This design was run with a modified .lib file in place of the original IHP SG13G2 PDK's. Gate delays, capacitances and power were changed (see the excerpt below), so these are not the results of the original IHP SG13G2. The PDK's .lef, .gds and wire RC files are unchanged.

==> config.mk <==
export PLATFORM = ihp-sg13g2
export DESIGN_NAME = nes_snes_poll_sequencer
export DESIGN_NICKNAME = d
export VERILOG_FILES = /design/src/rtl/nes_snes_poll_sequencer.sv
export SDC_FILE = /design/constraint.sdc
export NUM_CORES = 1
export LEC_CHECK = 0
export ABC_CLOCK_PERIOD_IN_PS = 1570
export BUFFER_PORTS_ARGS = -buffer_cell sg13g2_buf_1
export CAP_MARGIN = 10
export CORE_ASPECT_RATIO = 0.6
export CORE_MARGIN = 22
export CORE_UTILIZATION = 30
export CTS_BUF_LIST = sg13g2_buf_2 sg13g2_buf_4 sg13g2_buf_8
export CTS_CLUSTER_SIZE = 6
export DETAILED_ROUTE_END_ITERATION = 12
export LIB_FILES = /design/modified/sg13g2_stdcell_typ_1p20V_25C.lib
export PLACE_DENSITY = 0.54
export SYNTH_ARGS = -nofsm -noshare
export SYNTH_HDL_FRONTEND = slang
export SYNTH_SLANG_ARGS = --single-unit
export TNS_END_PERCENT = 5
==> constraint.sdc <==
create_clock -name clk -period 1.57 [get_ports clk]
set_input_delay 0.0785 -clock clk [delete_from_list [all_inputs] [get_ports clk]]
set_output_delay 0.0785 -clock clk [all_outputs]
set_load 0.005 [all_outputs]
==> src/rtl/nes_snes_poll_sequencer.sv <==
// Bus-mapped NES/SNES controller poll scheduler: drives the shared latch/clock pair,
// shifts in both pads in parallel and commits each frame atomically to readable registers.
module nes_snes_poll_sequencer #(
    parameter int unsigned HALF_CYCLES = 384,
    parameter int unsigned TICK_BITS   = 16
) (
    input  logic       clk,
    input  logic       rst_n,
    input  logic [1:0] pad_data,
    output logic       pad_latch,
    output logic       pad_clk,
    input  logic [3:0] address,
    input  logic       data_write,
    input  logic [7:0] data_in,
    output logic [7:0] data_out,
    output logic       frame_irq
);

    localparam int unsigned CNT_W = $clog2(2 * HALF_CYCLES);
    localparam int unsigned BIT_W = 4;
    localparam int unsigned BTN_W = 16;
    localparam int unsigned REG_W = 8;

    localparam logic [CNT_W-1:0] LATCH_LAST = CNT_W'(2 * HALF_CYCLES - 1);
    localparam logic [CNT_W-1:0] HALF_LAST  = CNT_W'(HALF_CYCLES - 1);

    localparam logic [3:0] A_CTRL   = 4'h0;
    localparam logic [3:0] A_PERIOD = 4'h1;
    localparam logic [3:0] A_STATUS = 4'h2;
    localparam logic [3:0] A_P0_LO  = 4'h4;
    localparam logic [3:0] A_P0_HI  = 4'h5;
    localparam logic [3:0] A_P1_LO  = 4'h6;
    localparam logic [3:0] A_P1_HI  = 4'h7;

    typedef enum logic [2:0] {
        ST_IDLE,
        ST_LATCH,
        ST_CLK_LO,
        ST_CLK_HI,
        ST_COMMIT
    } state_t;

    state_t             state_q, state_d;
    logic [CNT_W-1:0]   cnt_q, cnt_d;
    logic [BIT_W-1:0]   bit_q, bit_d;
    logic               len16_q, len16_d;
    logic [BTN_W-1:0]   sr0_q, sr0_d, sr1_q, sr1_d;
    logic               latch_q, latch_d, pclk_q, pclk_d;
    logic               commit_c;
    logic [BIT_W-1:0]   last_bit_c;

    logic [BTN_W-1:0]   btn0_q, btn1_q;
    logic               snes_q, auto_q;
    logic [REG_W-1:0]   period_q;
    logic               new_q, ovr_q, pend_q;
    logic [TICK_BITS-1:0] tick_q;
    logic [REG_W-1:0]   ival_q;

    logic               wr_ctrl_c, wr_period_c, wr_status_c;
    logic               sw_start_c, auto_start_c, tick_wrap_c, busy_c;
    logic [REG_W-1:0]   period_eff_c, wr_period_eff_c;

    assign wr_ctrl_c       = data_write && (address == A_CTRL);
    assign wr_period_c     = data_write && (address == A_PERIOD);
    assign wr_status_c     = data_write && (address == A_STATUS);
    assign sw_start_c      = wr_ctrl_c && data_in[7];
    assign tick_wrap_c     = (tick_q == '1);
    assign auto_start_c    = auto_q && tick_wrap_c && (ival_q == REG_W'(1));
    assign period_eff_c    = (period_q == '0) ? REG_W'(1) : period_q;
    assign wr_period_eff_c = (data_in == '0) ? REG_W'(1) : data_in;
    assign busy_c          = (state_q != ST_IDLE);
    assign last_bit_c      = len16_q ? BIT_W'(15) : BIT_W'(7);

    // Waveform sequencer: next state, phase counter and shift-in of both pads.
    always_comb begin
        state_d  = state_q;
        cnt_d    = cnt_q + CNT_W'(1);
        bit_d    = bit_q;
        len16_d  = len16_q;
        sr0_d    = sr0_q;
        sr1_d    = sr1_q;
        commit_c = 1'b0;
        latch_d  = 1'b0;
        pclk_d   = 1'b1;
        case (state_q)
            ST_IDLE: begin
                cnt_d = '0;
                if (pend_q) begin
                    state_d = ST_LATCH;
                    bit_d   = '0;
                    len16_d = snes_q;
                    sr0_d   = '0;
                    sr1_d   = '0;
                end
            end
            ST_LATCH: begin
                if (cnt_q == LATCH_LAST) begin
                    sr0_d[bit_q] = ~pad_data[0];
                    sr1_d[bit_q] = ~pad_data[1];
                    bit_d        = bit_q + BIT_W'(1);
                    cnt_d        = '0;
                    state_d      = ST_CLK_LO;
                end
            end
            ST_CLK_LO: begin
                if (cnt_q == HALF_LAST) begin
                    cnt_d   = '0;
                    state_d = ST_CLK_HI;
                end
            end
            ST_CLK_HI: begin
                if (cnt_q == HALF_LAST) begin
                    sr0_d[bit_q] = ~pad_data[0];
                    sr1_d[bit_q] = ~pad_data[1];
                    bit_d        = bit_q + BIT_W'(1);
                    cnt_d        = '0;
                    state_d      = (bit_q == last_bit_c) ? ST_COMMIT : ST_CLK_LO;
                end
            end
            ST_COMMIT: begin
                commit_c = 1'b1;
                cnt_d    = '0;
                state_d  = ST_IDLE;
            end
            default: begin
                cnt_d   = '0;
                state_d = ST_IDLE;
            end
        endcase
        latch_d = (state_d == ST_LATCH);
        pclk_d  = (state_d != ST_CLK_LO);
    end

    always_ff @(posedge clk) begin
        if (!rst_n) begin
            state_q <= ST_IDLE;
            cnt_q   <= '0;
            bit_q   <= '0;
            len16_q <= 1'b0;
            sr0_q   <= '0;
            sr1_q   <= '0;
            latch_q <= 1'b0;
            pclk_q  <= 1'b1;
        end else begin
            state_q <= state_d;
            cnt_q   <= cnt_d;
            bit_q   <= bit_d;
            len16_q <= len16_d;
            sr0_q   <= sr0_d;
            sr1_q   <= sr1_d;
            latch_q <= latch_d;
            pclk_q  <= pclk_d;
        end
    end

    // Register bank, pending-start flag, status flags and auto-poll timer.
    always_ff @(posedge clk) begin
        if (!rst_n) begin
            snes_q   <= 1'b0;
            auto_q   <= 1'b1;
            period_q <= REG_W'(8'h10);
            new_q    <= 1'b0;
            ovr_q    <= 1'b0;
            pend_q   <= 1'b0;
            tick_q   <= '0;
            ival_q   <= REG_W'(8'h10);
            btn0_q   <= '0;
            btn1_q   <= '0;
        end else begin
            if (wr_ctrl_c) begin
                snes_q <= data_in[0];
                auto_q <= data_in[1];
            end
            if (wr_period_c) begin
                period_q <= data_in;
            end

            pend_q <= (pend_q && busy_c) || sw_start_c || auto_start_c;

            // A commit outranks a same-cycle status clear.
            if (commit_c) begin
                btn0_q <= sr0_q;
                btn1_q <= sr1_q;
                new_q  <= 1'b1;
                if (new_q) begin
                    ovr_q <= 1'b1;
                end else if (wr_status_c) begin
                    ovr_q <= 1'b0;
                end
            end else if (wr_status_c) begin
                new_q <= 1'b0;
                ovr_q <= 1'b0;
            end

            if (!auto_q) begin
                tick_q <= '0;
                ival_q <= period_eff_c;
            end else begin
                tick_q <= tick_q + TICK_BITS'(1);
                if (tick_wrap_c) begin
                    ival_q <= (ival_q == REG_W'(1)) ? period_eff_c : ival_q - REG_W'(1);
                end
            end
            if (wr_period_c) begin
                ival_q <= wr_period_eff_c;
            end
        end
    end

    always_comb begin
        data_out = '0;
        case (address)
            A_CTRL:   data_out = {6'b0, auto_q, snes_q};
            A_PERIOD: data_out = period_q;
            A_STATUS: data_out = {5'b0, ovr_q, new_q, busy_c};
            A_P0_LO:  data_out = btn0_q[7:0];
            A_P0_HI:  data_out = btn0_q[15:8];
            A_P1_LO:  data_out = btn1_q[7:0];
            A_P1_HI:  data_out = btn1_q[15:8];
            default:  data_out = '0;
        endcase
    end

    assign pad_latch = latch_q;
    assign pad_clk   = pclk_q;
    assign frame_irq = new_q;

endmodule

==> ihp-sg13g2_excerpts/config.mk <==
# Excerpt of ihp-sg13g2/config.mk
# The design's config.mk overrides what is set with ?=.
export DONT_USE_CELLS += \
sg13g2_lgcp_1 \
sg13g2_sighold \
sg13g2_slgcp_1 \
sg13g2_dfrbp_2
export IO_PLACER_V ?= Metal2
export IO_PLACER_H ?= Metal3
export MIN_ROUTING_LAYER    ?= Metal2
export MAX_ROUTING_LAYER    ?= Metal5
==> ihp-sg13g2_excerpts/tech.lef <==
# Excerpt of ihp-sg13g2/lef/sg13g2_tech.lef
LAYER Metal1
  TYPE ROUTING ;
  DIRECTION HORIZONTAL ;
  PITCH 0.42 ;
  WIDTH 0.16 ;
END Metal1
LAYER Metal2
  TYPE ROUTING ;
  DIRECTION VERTICAL ;
  PITCH 0.48 ;
  WIDTH 0.20 ;
END Metal2
LAYER Metal3
  TYPE ROUTING ;
  DIRECTION HORIZONTAL ;
  PITCH 0.42 ;
  WIDTH 0.20 ;
END Metal3
LAYER Metal4
  TYPE ROUTING ;
  DIRECTION VERTICAL ;
  PITCH 0.48 ;
  WIDTH 0.20 ;
END Metal4
LAYER Metal5
  TYPE ROUTING ;
  DIRECTION HORIZONTAL ;
  PITCH 0.42 ;
  WIDTH 0.20 ;
END Metal5
# Excerpt of ihp-sg13g2/lef/sg13g2_stdcell.lef
SITE CoreSite
  CLASS CORE ;
  SIZE 0.48 BY 3.78 ;
END CoreSite
==> ihp-sg13g2_excerpts/setRC.tcl <==
# Excerpt of ihp-sg13g2/setRC.tcl
# kohm/um and pF/um, for estimates until the routed wires are extracted.
set_layer_rc -layer Metal2 -resistance 2.53519E-03 -capacitance 1.69121E-04
set_layer_rc -layer Metal3 -resistance 1.54329E-03 -capacitance 1.82832E-04
set_layer_rc -layer Metal4 -resistance 6.31424E-04 -capacitance 1.66454E-04
set_layer_rc -layer Metal5 -resistance 6.84051E-04 -capacitance 8.57431E-05
set_wire_rc -signal -resistance 2.07259E-03 -capacitance 1.73072E-04
set_wire_rc -clock -resistance 2.48603E-03 -capacitance 1.44812E-04
==> ihp-sg13g2_excerpts/modified/cells.lib <==
/* modified .lib: these are not the original PDK's values */
/* An excerpt, not the whole library; the values are the modified ones that the flow read. Cells:
   for some kinds of gate, the type with the most total area after synthesis of the first run. Some
   cells of the worst setup path after layout of the first run are included. Some of that path's
   arcs have their delay table, with only the index points near the path's slews and loads. The
   other tables are samples, cut to their first index points. Everything else is left out. */
/* /design/modified/sg13g2_stdcell_typ_1p20V_25C.lib (modified) */
library (sg13g2_stdcell_typ_1p20V_25C) {
  delay_model : table_lookup;
  capacitive_load_unit (1,pf);
  leakage_power_unit : "1pW";
  time_unit : "1ns";
  voltage_unit : "1V";
  nom_voltage : 1.2;
  power_lut_template (POWER_7x7ds1) {
    variable_1 : input_transition_time;
    variable_2 : total_output_net_capacitance;
  }
  lu_table_template (TIMING_DELAY_7x7ds1) {
    variable_1 : input_net_transition;
    variable_2 : total_output_net_capacitance;
  }
  power_lut_template (passive_POWER_7x1ds1) {
    variable_1 : input_transition_time;
  }
  cell (sg13g2_a21oi_1) {
    area : 9.072;
    cell_leakage_power : 182.018;
    pin (Y) {
      direction : "output";
      function : "!((A1*A2)+B1)";
      timing () {
        related_pin : "A1";
        timing_sense : negative_unate;
        timing_type : combinational;
        cell_rise (TIMING_DELAY_7x7ds1) {
          index_1 ("0.0186, 0.0966");
          index_2 ("0.001, 0.0234, 0.039");
          values ( \
            "0.0487866, 0.185851, 0.279485", \
            "0.0755537, 0.219608, 0.313684" \
          );
        }
      }
    }
    pin (A1) {
      direction : "input";
      capacitance : 0.002381;
    }
    pin (A2) {
      direction : "input";
      capacitance : 0.0024091;
    }
    pin (B1) {
      direction : "input";
      capacitance : 0.00227385;
    }
  }
  cell (sg13g2_and2_1) {
    area : 9.072;
    cell_leakage_power : 277.972;
    pin (X) {
      direction : "output";
      function : "(A*B)";
      timing () {
        related_pin : "A";
        timing_sense : positive_unate;
        timing_type : combinational;
        cell_rise (TIMING_DELAY_7x7ds1) {
          index_1 ("0.0186, 0.0966, 0.174");
          index_2 ("0.001, 0.0234");
          values ( \
            "0.0596677, 0.121574", \
            "0.0886385, 0.151421", \
            "0.10765, 0.171176" \
          );
        }
      }
    }
    pin (A) {
      direction : "input";
      capacitance : 0.00172894;
    }
    pin (B) {
      direction : "input";
      capacitance : 0.00172456;
    }
  }
  cell (sg13g2_buf_1) {
    area : 7.2576;
    pin (X) {
      direction : "output";
      function : "A";
      timing () {
        related_pin : "A";
        timing_sense : positive_unate;
        timing_type : combinational;
        cell_rise (TIMING_DELAY_7x7ds1) {
          index_1 ("0.0966, 0.174");
          index_2 ("0.0234, 0.039, 0.0648, 0.108");
          values ( \
            "0.210411, 0.271954, 0.373213, 0.542884", \
            "0.240798, 0.302224, 0.403653, 0.573097" \
          );
        }
        cell_fall (TIMING_DELAY_7x7ds1) {
          index_1 ("0.0186, 0.0966, 0.174");
          index_2 ("0.001, 0.0234, 0.039");
          values ( \
            "0.0743046, 0.152126, 0.201311", \
            "0.120529, 0.200412, 0.24969", \
            "0.148644, 0.230484, 0.279916" \
          );
        }
      }
    }
    pin (A) {
      direction : "input";
      capacitance : 0.00226339;
    }
  }
  cell (sg13g2_buf_8) {
    area : 23.5872;
    cell_leakage_power : 1461.58;
    pin (X) {
      direction : "output";
      function : "A";
    }
    pin (A) {
      direction : "input";
      capacitance : 0.00856578;
    }
  }
  cell (sg13g2_dfrbpq_1) {
    area : 48.9888;
    cell_leakage_power : 954.665;
    pin (Q) {
      direction : "output";
      function : "IQ";
      timing () {
        related_pin : "CLK";
        timing_sense : non_unate;
        timing_type : rising_edge;
        cell_rise (TIMING_DELAY_7x7ds1) {
          index_1 ("0.0186, 0.0966, 0.174");
          index_2 ("0.001, 0.0234");
          values ( \
            "0.165691, 0.234849", \
            "0.205516, 0.275284", \
            "0.232725, 0.302365" \
          );
        }
      }
    }
    pin (CLK) {
      direction : "input";
      capacitance : 0.00227114;
      internal_power () {
        rise_power (passive_POWER_7x1ds1) {
          index_1 ("0.0186, 0.0966, 0.174");
          values ( \
            "0.0118201, 0.0114067, 0.011435" \
          );
        }
      }
    }
    pin (D) {
      direction : "input";
      capacitance : 0.00116409;
    }
    pin (RESET_B) {
      direction : "input";
      capacitance : 0.00417106;
    }
    ff (IQ,IQN) {
      clear : "RESET_B'";
      clocked_on : "CLK";
      next_state : "D";
    }
  }
  cell (sg13g2_dlygate4sd3_1) {
    area : 16.3296;
    pin (X) {
      direction : "output";
      function : "A";
      timing () {
        related_pin : "A";
        timing_sense : positive_unate;
        timing_type : combinational;
        cell_fall (TIMING_DELAY_7x7ds1) {
          index_1 ("0.0186, 0.0966");
          index_2 ("0.001, 0.0234, 0.039");
          values ( \
            "0.506091, 0.616243, 0.671902", \
            "0.566926, 0.677044, 0.731973" \
          );
        }
      }
    }
    pin (A) {
      direction : "input";
      capacitance : 0.00150175;
    }
  }
  cell (sg13g2_inv_1) {
    area : 5.4432;
    cell_leakage_power : 131.047;
    pin (Y) {
      direction : "output";
      function : "!(A)";
    }
    pin (A) {
      direction : "input";
      capacitance : 0.00217926;
    }
  }
  cell (sg13g2_inv_2) {
    area : 7.2576;
    pin (Y) {
      direction : "output";
      function : "!(A)";
      timing () {
        related_pin : "A";
        timing_sense : negative_unate;
        timing_type : combinational;
        cell_rise (TIMING_DELAY_7x7ds1) {
          index_1 ("0.0186, 0.0966, 0.174");
          index_2 ("0.001, 0.0468");
          values ( \
            "0.0225311, 0.106221", \
            "0.042416, 0.159662", \
            "0.0520714, 0.201732" \
          );
        }
      }
    }
    pin (A) {
      direction : "input";
      capacitance : 0.00431291;
    }
  }
  cell (sg13g2_mux2_1) {
    area : 18.144;
    cell_leakage_power : 480.361;
    pin (X) {
      direction : "output";
      function : "(!S*A0)+(S*A1)";
      timing () {
        related_pin : "A0";
        timing_sense : positive_unate;
        timing_type : combinational;
        cell_rise (TIMING_DELAY_7x7ds1) {
          index_1 ("0.0186, 0.0966, 0.174");
          index_2 ("0.001, 0.0234");
          values ( \
            "0.0902045, 0.170837", \
            "0.130753, 0.211765", \
            "0.158346, 0.240378" \
          );
        }
      }
    }
    pin (A0) {
      direction : "input";
      capacitance : 0.00189077;
    }
    pin (A1) {
      direction : "input";
      capacitance : 0.00196153;
    }
    pin (S) {
      direction : "input";
      capacitance : 0.00343421;
    }
  }
  cell (sg13g2_nand4_1) {
    area : 10.8864;
    cell_leakage_power : 178.565;
    pin (Y) {
      direction : "output";
      function : "!(A*B*C*D)";
      timing () {
        related_pin : "A";
        timing_sense : negative_unate;
        timing_type : combinational;
        cell_rise (TIMING_DELAY_7x7ds1) {
          index_1 ("0.0186, 0.0966");
          index_2 ("0.001, 0.0234");
          values ( \
            "0.028072, 0.093475", \
            "0.0541011, 0.138018" \
          );
        }
      }
    }
    pin (A) {
      direction : "input";
      capacitance : 0.00226811;
    }
    pin (B) {
      direction : "input";
      capacitance : 0.00237817;
    }
    pin (C) {
      direction : "input";
      capacitance : 0.00239297;
    }
    pin (D) {
      direction : "input";
      capacitance : 0.00236948;
    }
  }
  cell (sg13g2_nor2_1) {
    area : 7.2576;
    cell_leakage_power : 172.481;
    pin (Y) {
      direction : "output";
      function : "!(A+B)";
      timing () {
        related_pin : "A";
        timing_sense : negative_unate;
        timing_type : combinational;
        cell_fall (TIMING_DELAY_7x7ds1) {
          index_1 ("0.0966, 0.174");
          index_2 ("0.001, 0.0234, 0.039");
          values ( \
            "0.0591522, 0.141734, 0.184488", \
            "0.0764898, 0.182442, 0.232359" \
          );
        }
      }
      internal_power () {
        related_pin : "B";
        rise_power (POWER_7x7ds1) {
          index_1 ("0.0186, 0.0966, 0.174");
          index_2 ("0.001, 0.0234");
          values ( \
            "0.00246908, 0.0029309", \
            "0.00237688, 0.00265092", \
            "0.0025472, 0.00262647" \
          );
        }
      }
    }
    pin (A) {
      direction : "input";
      capacitance : 0.00215888;
    }
    pin (B) {
      direction : "input";
      capacitance : 0.00207253;
    }
  }
  cell (sg13g2_o21ai_1) {
    area : 9.072;
    cell_leakage_power : 207.69;
    pin (Y) {
      direction : "output";
      function : "!((A1+A2)*B1)";
      timing () {
        related_pin : "A1";
        timing_sense : negative_unate;
        timing_type : combinational;
        cell_rise (TIMING_DELAY_7x7ds1) {
          index_1 ("0.0186, 0.0966");
          index_2 ("0.001, 0.0234");
          values ( \
            "0.070852, 0.237045", \
            "0.101069, 0.271394" \
          );
        }
      }
      internal_power () {
        related_pin : "B1";
        rise_power (POWER_7x7ds1) {
          index_1 ("0.0186, 0.0966");
          index_2 ("0.001, 0.0234, 0.039");
          values ( \
            "0.00248564, 0.00323941, 0.00322822", \
            "0.00226054, 0.00289299, 0.00295019" \
          );
        }
      }
    }
    pin (A1) {
      direction : "input";
      capacitance : 0.0032704;
    }
    pin (A2) {
      direction : "input";
      capacitance : 0.00324038;
    }
    pin (B1) {
      direction : "input";
      capacitance : 0.00311334;
    }
  }
  cell (sg13g2_or2_1) {
    area : 9.072;
    cell_leakage_power : 203.364;
    pin (X) {
      direction : "output";
      function : "(A+B)";
      timing () {
        related_pin : "A";
        timing_sense : positive_unate;
        timing_type : combinational;
        cell_rise (TIMING_DELAY_7x7ds1) {
          index_1 ("0.0186, 0.0966, 0.174");
          index_2 ("0.001, 0.0234, 0.039");
          values ( \
            "0.0732767, 0.159043, 0.215506", \
            "0.12159, 0.208036, 0.264568", \
            "0.152746, 0.240323, 0.296802" \
          );
        }
      }
    }
    pin (A) {
      direction : "input";
      capacitance : 0.00209844;
    }
    pin (B) {
      direction : "input";
      capacitance : 0.00195255;
    }
  }
  cell (sg13g2_tiehi) {
    area : 7.2576;
    cell_leakage_power : 95.2284;
    pin (L_HI) {
      direction : "output";
      function : "1";
    }
  }
  cell (sg13g2_xor2_1) {
    area : 14.5152;
    cell_leakage_power : 255.047;
    pin (X) {
      direction : "output";
      function : "(A^B)";
      timing () {
        related_pin : "A";
        timing_sense : non_unate;
        timing_type : combinational;
        cell_rise (TIMING_DELAY_7x7ds1) {
          index_1 ("0.0186, 0.0966, 0.174");
          index_2 ("0.001, 0.0234, 0.039");
          values ( \
            "0.0440446, 0.143, 0.210775", \
            "0.0655047, 0.167825, 0.23582", \
            "0.0786375, 0.188723, 0.257287" \
          );
        }
      }
    }
    pin (A) {
      direction : "input";
      capacitance : 0.0052282;
    }
    pin (B) {
      direction : "input";
      capacitance : 0.00467341;
    }
  }
}
Results with the modified .lib:
Yosys cells after proc, flatten, opt, wreduce, memory -nomap -nowiden
Cells that the tools add are included.

Word-level logic and storage cells: 106. Flip-flop bits (word level): 121. Output and inout port bits: 11. Bits of input ports: 17.

Bitwise operators: 2. Equal/unequal tests: 21. Multiplexer cells: 38. $add $sub $neg: 4. Reductions and logical operators: 21. Order comparisons: 2.

Operators by type and width (number): $pmux 16 s3 (2); $mux 16 (5); $pmux 8 s7 (1); $mux 8 (6); $bwmux 16 (2); $mux 10 (2); $pmux 10 s2 (1); $add 16x1->16 const B (1); $eq 16x16->1 const B (1); $eq 4x3->1 const B (4); $logic_not 8->1 (2); $mux 4 (4); $mux 3 (5); $pmux 3 s4 (1); $pmux 4 s3 (1); $add 10x1->10 const B (1); $eq 10x10->1 const B (1); $eq 10x9->1 const B (1); $eq 8x1->1 const B (1); $logic_and 1x1->1 (8); $sub 8x1->8 const B (1); $mux 1 (7); $eq 3x1->1 const B (2); $eq 3x2->1 const B (2); other kinds (20) (26).

Longest topological paths before layout
Gate-level depths: netlist of the first run.

Depth in word-level cells: 7. Mapped depth: 9. Gate-level depth less buffers: 5.

Worst setup path before layout of the first run
Ideal clock, no wire load.

Path kind: reg-to-reg. Start: register cnt_q[0]. End: register sr0_q[0]. Data required time: 1433 ps. Period minus slack after synthesis: 1464 ps. Library setup time: 137 ps. Stages on the path, launching flop included: 10. Data arrival time: 1326 ps. Setup slack: 106 ps. Buffers on the path: 4. Cells stage by stage: dfrbpq_1 -> and4_1 -> buf_8 -> nand4_1 -> buf_4 -> o21ai_1 -> buf_8 -> buf_16 -> nand4_1 -> o21ai_1.

Longest elaborated chain between the ends: 3. Elaborated cells between the ends (all ways): 5. Classes of those cells: 4 x eq/ne; 1 x reduce/logical.

Ends and longest elaborated chain: start: declaration (RTL line 44) `logic [CNT_W-1:0] cnt_q, cnt_d;`; start signal: assignment (RTL line 146) `cnt_q <= cnt_d;`; $eq 10x9->1 or $eq 10x10->1 (tied branches) (RTL line 112, 97); $ne 2x2->1 (no source line); $reduce_and 4->1 (no source line) (*); end signal: assignment (RTL line 149) `sr0_q <= sr0_d;`; end: declaration (RTL line 47) `logic [BTN_W-1:0] sr0_q, sr0_d, sr1_q, sr1_d;`.

Mark *: on every way between the ends. The rest lies on a longest branch, timed or not. A chain may end at the register's enable or synchronous reset.

Final worst setup path of the first run
Start: input rst_n. End: register btn0_q[10].

RTL lines: start: declaration (RTL line 8) `input logic rst_n,`; end signal: assignment (RTL line 182) `btn0_q <= sr0_q;`; end: declaration (RTL line 52) `logic [BTN_W-1:0] btn0_q, btn1_q;`.

No word-level cell between the ends.

The excerpt's cells in the synthesized netlist of the first run
Instances and area: dfrbpq_1 (number 121, area of all instances 5927.6 µm²); nor2_1 (number 118, area of all instances 856.4 µm²); o21ai_1 (number 70, area of all instances 635.0 µm²); a21oi_1 (number 56, area of all instances 508.0 µm²); nand4_1 (number 40, area of all instances 435.5 µm²); inv_1 (number 62, area of all instances 337.5 µm²); buf_8 (number 12, area of all instances 283.0 µm²); xor2_1 (number 16, area of all instances 232.2 µm²); buf_1 (number 26, area of all instances 188.7 µm²); mux2_1 (number 8, area of all instances 145.2 µm²); and2_1 (number 14, area of all instances 127.0 µm²); or2_1 (number 8, area of all instances 72.6 µm²); inv_2 (number 2, area of all instances 14.5 µm²); tiehi (number 1, area of all instances 7.3 µm²); types not in the excerpt (19) (number 202, area of all instances 2227.3 µm²); all cells (number 756, area of all instances 11997.9 µm²).

Slew, load and delay along the final worst setup path of the first run
Loads are pin plus wire capacitance. Wire resistance can move a delay away from a plain table lookup.

Path kind: input-to-reg. Arrival at the input port: 0.0785 ns.

Arcs: dlygate4sd3_1 (timing arc A -> X, edge in and out fall -> fall, input wire delay 0.0001 ns, input transition 0.0001 ns, load capacitance 0.0074 pF, cell delay 0.5230 ns); buf_1 (timing arc A -> X, edge in and out fall -> fall, input wire delay 0.0001 ns, input transition 0.0691 ns, load capacitance 0.0308 pF, cell delay 0.2064 ns); inv_2 (timing arc A -> Y, edge in and out fall -> rise, input wire delay 0.0002 ns, input transition 0.1427 ns, load capacitance 0.0325 pF, cell delay 0.1417 ns); buf_1 (timing arc A -> X, edge in and out rise -> rise, input wire delay 0.0004 ns, input transition 0.1223 ns, load capacitance 0.0434 pF, cell delay 0.2984 ns); buf_2 (timing arc A -> X, edge in and out rise -> rise, input wire delay 0.0018 ns, input transition 0.2564 ns, load capacitance 0.0270 pF, cell delay 0.2520 ns); buf_1 (timing arc A -> X, edge in and out rise -> rise, input wire delay 0.0005 ns, input transition 0.0993 ns, load capacitance 0.0249 pF, cell delay 0.2170 ns); nor2_1 (timing arc A -> Y, edge in and out rise -> fall, input wire delay 0.0004 ns, input transition 0.1518 ns, load capacitance 0.0026 pF, cell delay 0.0785 ns).

Data arrival time: 1.7989 ns. Data required time: 1.8878 ns. Setup slack: 0.0889 ns.

Results with the modified .lib:
==> results of run 1 <==
## kinds of logic after synthesis
group                     Yosys count
and+or+nand+nor                   303
AOI/OAI and AO/OA                 173
buffers and inverters             123
DFF                               121
xor gates and xnor gates           27
muxes                               8
other                               1
## report_power, final
group / internal [uW] / switching (uW)
Combinational: 107 / 131
Sequential: 4460 / 11.7
Clock: 3050 / 1020
Total: 7620 / 1160
## metal layers
metal / GRT usage, % / vias up / wire [microns]
Metal3: 11.84 / 80 / 14430
Metal2: 9.594 / 2505 / 9845
Metal1: - / 3086 / -
Metal5: 0 / - / 0
Metal4: 0 / 2 / 532
## what timing repair did
action | 4_1_cts | 5_1_grt
gates cloned | 0 | 0
setup buffers | 0 | 15
gates resized for setup | 5 | 24
pin swaps | 1 | 13
hold buffers | 11 | 0
setup endpoints to repair | 12 | 41
hold endpoints to repair | 19 | 0
## cell type report
class | count | area (sq um) | area share, %
repair buffers | 140 | 1344 | 9.189
clock buffers | 49 | 1156 | 7.899
multi-input cells | 511 | 4921 | 33.63
flip-flops and latches | 121 | 5940 | 40.60
tie cells | 121 | 878.2 | 6.002
inverters | 64 | 353.8 | 2.418
clock inverters | 7 | 38.10 | 0.2604
## Yosys cell counts
cell type        instances  area (sq um)
sg13g2_o21ai_1          70         635.0
sg13g2_nand3_1          30         272.2
sg13g2_and2_1           14         127.0
sg13g2_nor3_1           19         172.4
sg13g2_xor2_1           16         232.2
sg13g2_nor4_1            5         54.43
sg13g2_dfrbpq_1        121          5928
sg13g2_tiehi             1         7.258
sg13g2_inv_1            62         337.5
sg13g2_a21oi_1          56         508.0
sg13g2_nor4_2            2         43.55
sg13g2_or4_1             1         14.52
sg13g2_buf_4             7         101.6
sg13g2_mux2_1            8         145.2
sg13g2_and3_1            3         38.10
sg13g2_a221oi_1         27         391.9
sg13g2_inv_2             2         14.52
sg13g2_nand4_1          40         435.5
sg13g2_buf_8            12         283.0
sg13g2_nor2_2            1         10.89
sg13g2_and4_1            3         43.55
sg13g2_buf_16            3         136.1
sg13g2_nand2_1          40         290.3
sg13g2_nor2_1          118         856.4
sg13g2_xnor2_1          11         159.7
sg13g2_nor2b_1           7         63.50
sg13g2_and2_2            1         10.89
sg13g2_or2_1             8         72.58
sg13g2_nand2b_1          9         81.65
sg13g2_or3_1             2         25.40
sg13g2_buf_1            26         188.7
sg13g2_a22oi_1          20         217.0
sg13g2_buf_2            11         99.79
## how the worst max path moves through the flow
stage | start | to | slack (ns) | depth (start not counted)
after global routing | cnt_q[2]$_SDFF_PN0_ | sr0_q[10]$_SDFFE_PN0P_ | -0.04 | 7
after detailed placement | cnt_q[0]$_SDFF_PN0_ | sr1_q[3]$_SDFFE_PN0P_ | -0.05 | 7
final | rst_n | btn0_q[10]$_SDFFE_PN0P_ | 0.09 | 7
after CTS | auto_q$_SDFFE_PN1P_ | data_out[1] | -0.04 | 6
after global placement | cnt_q[0]$_SDFF_PN0_ | sr1_q[3]$_SDFFE_PN0P_ | 0.01 | 7
after floorplan | cnt_q[0]$_SDFF_PN0_ | sr0_q[0]$_SDFFE_PN0P_ | 0.11 | 9
## critical path, stage by stage
cell,delay (ns)
sg13g2_dlygate4sd3_1,0.52
sg13g2_buf_1,0.21
sg13g2_inv_2,0.14
sg13g2_buf_1,0.30
sg13g2_buf_2,0.25
sg13g2_buf_1,0.22
sg13g2_nor2_1,0.08
## through the flow
stage	cell area (sq um)	setup TNS, ns	worst slack [ns]
CTS	14400	-0.04144	-0.04144
global route	14630	-0.1661	-0.04387
global placement	13000	0	0.01253
detailed placement	13000	-0.1427	-0.04518
finish	14630	0	0.08888
floorplan	12870	0	0.1063
## sequential cells by signal, summed over array words and instances, names as in the netlist, 3 cells and up
register / cells
tick_q: 16
btn1_q: 16
btn0_q: 16
ival_q: 8
state_q: 3
bit_q: 4
sr0_q: 16
cnt_q: 10
period_q: 8
sr1_q: 16
==> flow_summary_export.csv, run 1 <==
group,metric,value,unit
power_and_ir_drop,total_power,8781,uW
cells_and_area,post_layout_nonfiller_instances,1013,
drt,firstDrtPassIters,4,
cells_and_area,count_of_antenna_diodes_in_the_layout,0,
floorplan,pin_count,28,
clock_network,tritoncts,"done",
logic_synthesis,yosys.area_share.simple,21.78,%
logic_synthesis,synth_mux_area_share,1.210,%
place,place.gp.congestion,0.4716,
drt,via_count,5673,
global_route,grt_overflow_total,0,
logic_synthesis,synthesis.area_per_instance,15.87,sq um
logic_synthesis,netlist-cell-type-count,33,
run_status,failed_checks,"max-fanout violations",
cells_and_area,final_util,37.54,%
floorplan,coreArea,38970,sq um
setup_path,timing.critical_path.from_type,"primary input",
sta,timing.max_slew.rel_slack,86.06,%
clock_network,cts.htree.levels,5,
global_route,grt_first_pass_wirelength,37.49,mm
floorplan,core.rowCount,40,
cells_and_area,final_cell_mix,"121 x sg13g2_tiehi, 117 x sg13g2_nor2_1, 114 x sg13g2_dfrbpq_1",
drt,avgRoutedWirePerCell,24.49,microns
global_route,first_global_vias,6084,
run_status,status,"finished, violations left",
clock_network,clkSlewWorstSetupHoldPaths,0.03,ns
clock_network,clock_network_latency_to_the_later_pin_of_the_worst_skew_pair,0.45,ns
setup_path,end_kind,"register",
floorplan,nWellTaps,0,
logic_synthesis,synth-warning-count,1,
run,maxCapViolations,0,
setup_path,worstRegToRegCells,7,
sta,report.final.hold_viol_count,0,
place,post-place-cells,932,
setup_path,worstReg2RegEnd,"sr0_q[10]$_SDFFE_PN0P_",
sta,number_of_max_fanout_violations_in_the_final_report,1,
setup_path,setup_slack_of_the_worst_register_to_register_path,0.10,ns
floorplan,initial_utilization,30.79,%
drt,viasPerCell,5.600,
logic_synthesis,synth_compound_area_share,14.60,%
sta,clock-skew-final,0.006661,ns
worst_hold_path,timing.hold.worst_path_depth,4,
clock_network,cts_max_path_buffers,3,
worst_hold_path,min_delay_worst_endpoint,"frame_irq$_SDFFE_PN0P_",
sta,max_freq,0.6752,GHz
cells_and_area,post_route_cells_drive_above_1_share,9.082,%
logic_synthesis,yosysSeqAreaShare,49.41,%
setup_path,timing_worst_setup_path_type,"in -> reg",
global_route,antenna_found_initial,0,
place,number_of_i_o_port_buffers,27,
drt,routed_wl,24.81,mm
logic_synthesis,ys_ff_latch,121,
logic_synthesis,syn-cell-area,12000,sq um
cells_and_area,final_common_cell,"sg13g2_tiehi",
cells_and_area,flow.area_growth_from_synthesis,21.94,%
sta,fin_worst_hold_slack,0.06338,ns
worst_hold_path,hp-start,"data_write",
floorplan,die_ar,60110,sq um
cells_and_area,layout.filler_cells,2498,
clock_network,clkSinkCount,121,
sta,finalMaxSlewViolations,0,
setup_path,crit_path_max_fo,8,
sta,layout_min_cycle_time,1.481,ns
logic_synthesis,synth_comb_area_leader,"simple AND/OR/NAND/NOR gates",
sta,unrepaired_setup_endpoints_after_global_routing,"yes",
power_and_ir_drop,ir_worst_vdd,9098,uV
floorplan,die_width,302.2,microns
global_route,grt_start_max_net_pins,17,
clock_network,clockRootBuffer,"sg13g2_buf_8",
setup_path,timing.rr.start,"cnt_q[3]$_SDFF_PN0_",
clock_network,numCtsBuffers,49,
power_and_ir_drop,static-leakage-power,2.649,uW
drt,remaining_drc_errors,0,
setup_path,cp.arrival,1.80,ns
place,place_hpwl,19.40,mm
power_and_ir_drop,powerDensity,600.1,nW/um^2
floorplan,floorplan.die.height,198.9,microns
logic_synthesis,syn_inst,756,
setup_path,timing.critical_path.required,1.89,ns
drt,postRouteAntennaNets,0,
sta,setup_viol,0,
cells_and_area,nets,1025,
logic_synthesis,synth-xor-area-share,3.266,%
global_route,grtUsageTotal,5.444,%
worst_hold_path,min-delay-path-class,"in -> reg",
drt,first_iter_violations,197,
sta,final.period_utilization,94.34,%
sta,worstMarginPinSlew,0.3496,ns
Note: power is estimated with default switching activity, not from simulation.
==> run 2: changes to the inputs <==
--- a/config.mk
+++ b/config.mk
@@ -16,6 +16,7 @@
 export DETAILED_ROUTE_END_ITERATION = 12
 export LIB_FILES = /design/modified/sg13g2_stdcell_typ_1p20V_25C.lib
 export PLACE_DENSITY = 0.54
+export SETUP_SLACK_MARGIN = 0.15
 export SYNTH_ARGS = -nofsm -noshare
 export SYNTH_HDL_FRONTEND = slang
 export SYNTH_SLANG_ARGS = --single-unit
Results with the modified .lib:
==> flow_summary_export.csv, run 2 (synthesis results as in run 1) <==
group,metric,value,unit
setup_path,critPathTopFamily,"simple AND/OR/NAND/NOR gates",
setup_path,timing.critical_path.slowest_stage_cell,"sg13g2_or3_1",
clock_network,clock_network_latency_to_the_later_pin_of_the_worst_skew_pair,0.46,ns
cells_and_area,final_instance_area,14710,sq um
setup_path,critical_path.cell_chain,"nand4_1 > or3_1 > a21oi_2 > buf_2 > buf_8 > nand4_1 > o21ai_1",
cells_and_area,flow.area_growth_from_synthesis,22.61,%
sta,unrepaired_setup_endpoints_after_global_routing,"yes",
drt,avgRoutedWirePerCell,24.54,microns
floorplan,coreArea,38970,sq um
clock_network,cts_max_path_buffers,3,
clock_network,tritoncts,"done",
power_and_ir_drop,powerDensity,598.8,nW/um^2
setup_path,cp_num_buf_inv,2,
sta,layout_min_cycle_time,1.510,ns
sta,fin_worst_hold_slack,0.07624,ns
setup_path,timing.critical_path.from_type,"register",
sta,setup_viol,0,
sta,finalMaxSlewViolations,0,
cells_and_area,layout.filler_cells,2505,
setup_path,worstReg2RegEnd,"sr1_q[3]$_SDFFE_PN0P_",
place,number_of_i_o_port_buffers,27,
run_status,status,"finished, violations left",
setup_path,critical_path.max_stage_delay,0.30,ns
power_and_ir_drop,static-leakage-power,2.638,uW
drt,first_iter_violations,282,
place,place.gp.congestion,0.4705,
sta,final.period_utilization,96.15,%
setup_path,critPathLaunch,"cnt_q[1]$_SDFF_PN0_",
setup_path,setup_slack_of_the_worst_register_to_register_path,0.06,ns
place,placed_cell_area,13040,sq um
floorplan,pin_count,28,
sta,max_freq,0.6624,GHz
drt,remaining_drc_errors,0,
clock_network,clkSlewWorstSetupHoldPaths,0.03,ns
setup_path,crit_path_frequent_cell,"sg13g2_nand4_1",
setup_path,timing.rr.start,"cnt_q[1]$_SDFF_PN0_",
floorplan,floorplan.die.height,198.9,microns
setup_path,timing_worst_setup_path_type,"reg -> reg",
global_route,metal3_resource_use_gr,12.10,%
clock_network,clkSinkCount,121,
clock_network,clockRootBuffer,"sg13g2_buf_8",
sta,tns,0,ns
global_route,grt_first_pass_wirelength,38.66,mm
clock_network,cts.htree.levels,5,
worst_hold_path,min-delay-path-class,"in -> reg",
cells_and_area,final_cell_mix,"121 x sg13g2_tiehi, 115 x sg13g2_nor2_1, 113 x sg13g2_buf_1",
global_route,use_metal4,0.02171,%
floorplan,core.rowCount,40,
drt,viasPerCell,5.623,
global_route,grtUsageTotal,5.598,%
setup_path,cp.arrival,1.81,ns
cells_and_area,post_route_cells_drive_above_1_share,9.932,%
drt,routed_wl,25.20,mm
run_status,failed_checks,"max-fanout violations",
global_route,antenna_found_initial,0,
place,place_hpwl,19.51,mm
drt,firstDrtPassIters,4,
global_route,grt_busiest_layer,"Metal3",
sta,timing.max_slew.rel_slack,85.02,%
cells_and_area,count_of_antenna_diodes_in_the_layout,0,
setup_path,endpoint,"sr1_q[3]$_SDFFE_PN0P_",
setup_path,worstRegToRegCells,7,
floorplan,die_width,302.2,microns
power_and_ir_drop,ir_worst_vdd,10920,uV
global_route,groute.layer.metal2.usage,9.941,%
cells_and_area,final_common_cell,"sg13g2_tiehi",
setup_path,cell_count_along_the_critical_path,7,
setup_path,crit_path_max_fo,8,
global_route,grt_start_max_net_pins,17,
sta,number_of_max_fanout_violations_in_the_final_report,1,
drt,via_count,5775,
floorplan,nWellTaps,0,
setup_path,end_kind,"register",
setup_path,timing.critical_path.required,1.87,ns
power_and_ir_drop,total_power,8810,uW
sta,clock-skew-final,0.01297,ns
sta,worstMarginPinSlew,0.3757,ns
global_route,first_global_vias,6231,
cells_and_area,final_util,37.75,%
drt,postRouteAntennaNets,0,
global_route,grt_overflow_total,0,
cells_and_area,nets,1038,
sta,report.final.hold_viol_count,0,
run,maxCapViolations,0,
floorplan,die_ar,60110,sq um
floorplan,initial_utilization,30.79,%
clock_network,numCtsBuffers,49,
==> run 2: final cells by class <==
| cell class | instances | area (sq um) | share of cell area (%) |
|---|---|---|---|
| clock buffer | 49 | 1156 | 7.856 |
| clock inverter | 8 | 43.55 | 0.2960 |
| inverter | 64 | 353.8 | 2.405 |
| multi-input combinational | 511 | 4952 | 33.66 |
| sequential | 121 | 5944 | 40.40 |
| tie | 121 | 878.2 | 5.969 |
| timing repair buffer | 153 | 1384 | 9.410 |
==> run 2: repair_timing <==
action / CTS / global route
setup buffers: 11 / 6
hold buffers: 12 / 0
gates resized for setup: 16 / 22
endpoints found under the hold margin: 20 / 0
pin swaps: 6 / 19
endpoints found under the setup margin: 44 / 80
==> run 2: power by group <==
part	internal (uW)	switching, uW
clock	3050	1030
combinational	114	134
sequential	4460	10.3
total	7630	1180
==> run 2: stage by stage <==
| stage | instances | worst slack, ns |
|---|---|---|
| after floorplan | 876 | 0.1440 |
| after global placement | 941 | -0.02864 |
| after detailed placement | 941 | -0.1024 |
| after CTS | 1021 | 0.05435 |
| after global routing | 1027 | -0.07388 |
| final | 1027 | 0.06041 |
==> run 2: how the worst min path moves through the flow <==
stage / depth (start not counted) / start / slack [ns] / endpoint
4_1_cts: 4 / data_write / 0.05 / frame_irq$_SDFFE_PN0P_
2_1_floorplan: 2 / data_in[0] / 0.19 / period_q[0]$_SDFFE_PN0P_
6_report: 4 / data_write / 0.08 / ovr_q$_SDFF_PN0_
3_3_place_gp: 1 / cnt_q[0]$_SDFF_PN0_ / 0.29 / cnt_q[0]$_SDFF_PN0_
3_5_place_dp: 1 / cnt_q[0]$_SDFF_PN0_ / 0.30 / cnt_q[0]$_SDFF_PN0_
5_1_grt: 4 / data_write / 0.06 / ovr_q$_SDFF_PN0_
==> run 2: worst register-to-register path, stage delays in order, from the launching register on <==
cell             delay [ns]
sg13g2_dfrbpq_2        0.21
sg13g2_nand4_1         0.18
sg13g2_or3_1           0.30
sg13g2_a21oi_2         0.15
sg13g2_buf_2           0.19
sg13g2_buf_8           0.14
sg13g2_nand4_1         0.12
sg13g2_o21ai_1         0.07
==> run 2: per-layer routing <==
layer | wire [microns] | up-vias
Metal3 | 14710 | 61
Metal5 | 0 | -
Metal1 | - | 3116
Metal2 | 10190 | 2598
Metal4 | 299 | 0
==> run 3: changes to the inputs <==
--- a/config.mk
+++ b/config.mk
@@ -10,12 +10,12 @@
 export CAP_MARGIN = 10
 export CORE_ASPECT_RATIO = 0.6
 export CORE_MARGIN = 22
-export CORE_UTILIZATION = 30
+export CORE_UTILIZATION = 55
 export CTS_BUF_LIST = sg13g2_buf_2 sg13g2_buf_4 sg13g2_buf_8
 export CTS_CLUSTER_SIZE = 6
 export DETAILED_ROUTE_END_ITERATION = 12
 export LIB_FILES = /design/modified/sg13g2_stdcell_typ_1p20V_25C.lib
-export PLACE_DENSITY = 0.54
+export PLACE_DENSITY = 0.85
 export SETUP_SLACK_MARGIN = 0.15
 export SYNTH_ARGS = -nofsm -noshare
 export SYNTH_HDL_FRONTEND = slang
Results with the modified .lib:
==> flow_summary_export.csv, run 3 (synthesis results as in run 1) <==
group,metric,value,unit
run_status,status,"finished, violations left",
run_status,failed_checks,"max-fanout violations",
drt,firstDrtPassIters,4,
floorplan,floorplan.die.height,158.4,microns
power_and_ir_drop,powerDensity,599.6,nW/um^2
cells_and_area,layout.area.seq,5953,sq um
setup_path,cell_count_along_the_critical_path,7,
sta,final.period_utilization,96.76,%
drt,postRouteAntennaNets,0,
drt,via_count,5872,
sta,tns,0,ns
setup_path,timing.critical_path.from_type,"register",
place,place_hpwl,17.57,mm
place,placed_cell_area,12870,sq um
setup_path,critical_path.max_stage_delay,0.20,ns
sta,worstMarginPinSlew,0.3933,ns
setup_path,crit_path_max_fo,2,
power_and_ir_drop,static-leakage-power,0.9013,uW
cells_and_area,post_route_cells_drive_above_1_share,11.52,%
sta,fin_worst_hold_slack,0.02883,ns
place,preCtsSetupSlack,0.03830,ns
drt,remaining_drc_errors,0,
clock_network,clockRootBuffer,"sg13g2_buf_8",
cells_and_area,multi_input_comb_area,4959,sq um
setup_path,timing.critical_path.required,1.49,ns
setup_path,end_kind,"output port",
floorplan,die_ar,37180,sq um
global_route,grt_overflow_total,0,
sta,unrepaired_setup_endpoints_after_global_routing,"yes",
worst_hold_path,min-delay-path-class,"in -> reg",
floorplan,core.rowCount,30,
global_route,antenna_found_initial,0,
cells_and_area,final_instance_area,14650,sq um
setup_path,worstRegToRegCells,7,
clock_network,tritoncts,"done",
cells_and_area,nets,1018,
clock_network,clkSlewWorstSetupHoldPaths,0.03,ns
clock_network,clkSinkCount,121,
floorplan,nWellTaps,0,
global_route,grtUsageTotal,8.466,%
sta,setup_viol,0,
sta,number_of_max_fanout_violations_in_the_final_report,1,
floorplan,die_width,234.7,microns
global_route,grt_first_pass_wirelength,37.22,mm
sta,clock-skew-final,0.01045,ns
global_route,grt_start_max_net_pins,17,
cells_and_area,count_of_antenna_diodes_in_the_layout,0,
place,place.gp.congestion,0.5087,
setup_path,critPathTopFamily,"buffers and inverters",
setup_path,critical_path.cell_chain,"nor2_2 > buf_2 > nand2_2 > mux2_1 > a22oi_1 > o21ai_1 > buf_2",
sta,layout_min_cycle_time,1.519,ns
setup_path,timing.critical_path.slowest_stage_cell,"sg13g2_dfrbpq_2",
worst_hold_path,timing.hold.worst_path_depth,3,
sta,timing.final.ws_setup,0.05081,ns
place,number_of_i_o_port_buffers,27,
global_route,first_global_vias,5955,
drt,viasPerCell,5.831,
clock_network,cts.htree.levels,5,
setup_path,cp.arrival,1.44,ns
floorplan,initial_utilization,55.52,%
cells_and_area,flow.area_growth_from_synthesis,22.09,%
cells_and_area,post_layout_nonfiller_instances,1007,
place,post-place-cells,922,
drt,first_iter_violations,324,
sta,finalMaxSlewViolations,0,
floorplan,coreArea,21610,sq um
setup_path,timing_worst_setup_path_type,"reg -> out",
clock_network,cts_max_path_buffers,3,
cells_and_area,final_cell_mix,"121 x sg13g2_tiehi, 112 x sg13g2_nor2_1, 107 x sg13g2_dfrbpq_1",
drt,routed_wl,23.89,mm
setup_path,crit_path_frequent_cell,"sg13g2_buf_2",
drt,avgRoutedWirePerCell,23.72,microns
sta,timing.max_slew.rel_slack,84.31,%
setup_path,cp_num_buf_inv,2,
floorplan,pin_count,28,
clock_network,clock_network_latency_to_the_later_pin_of_the_worst_skew_pair,0.46,ns
run,maxCapViolations,0,
sta,max_freq,0.6582,GHz
clock_network,numCtsBuffers,49,
sta,report.final.hold_viol_count,0,
cells_and_area,final_common_cell,"sg13g2_tiehi",
power_and_ir_drop,ir_worst_vdd,8352,uV
cells_and_area,layout.filler_cells,1051,
run 3: report_power, final:
group,internal (uW),total (uW),switching (uW)
Clock,3050,4070,1020
Sequential,4470,4480,11.3
Combinational,106,236,130
Total,7620,8780,1160
run 3: area by class of cell:
| class | instances | area share (%) |
|---|---|---|
| Clock inverter | 8 | 0.2972 |
| Tie cell | 121 | 5.995 |
| Timing Repair Buffer | 133 | 8.918 |
| Sequential cell | 121 | 40.64 |
| Inverter | 64 | 2.415 |
| Clock buffer | 49 | 7.889 |
| Multi-Input combinational cell | 511 | 33.85 |
run 3: repair_timing:
item,in CTS,in global routing
resized for setup,13,50
endpoints found under the setup margin,42,85
hold endpoints to repair,24,0
hold buffers,12,0
pin swaps,5,36
setup buffers,10,6
run 3: through the flow:
| step | power, uW | util (%) |
|---|---|---|
| floorplan | 4677 | - |
| global placement | 4715 | 59.56 |
| detailed placement | 4719 | 59.56 |
| CTS | 8786 | 66.54 |
| global route | 8973 | 67.79 |
| finish | 8784 | 67.79 |
run 3: per-layer routing:
layer,global-route usage [%],wire (microns),vias up
Metal1,-,-,3084
Metal2,17.90,10760,2601
Metal3,16.03,12260,182
Metal4,0.04665,828,5
Metal5,0,43,-
run 3: final timing paths:
kind	slack, ns	startpoint	end
min reg2reg	0.30	tick_q[11]$_SDFF_PN0_	tick_q[11]$_SDFF_PN0_
max	0.05	state_q[2]$_SDFF_PN0_	data_out[0]
max reg2reg	0.07	cnt_q[4]$_SDFF_PN0_	sr0_q[12]$_SDFFE_PN0P_
min	0.03	rst_n	state_q[0]$_SDFF_PN0_
run 3: worst register-to-register path, delay by kind of cell, from the launching register on:
kind                   cells  stage delay (ns)
AOI/OAI and AO/OA          2             0.22
and+or+nand+nor            3             0.62
DFF                        1             0.21
buffers and inverters      2             0.31
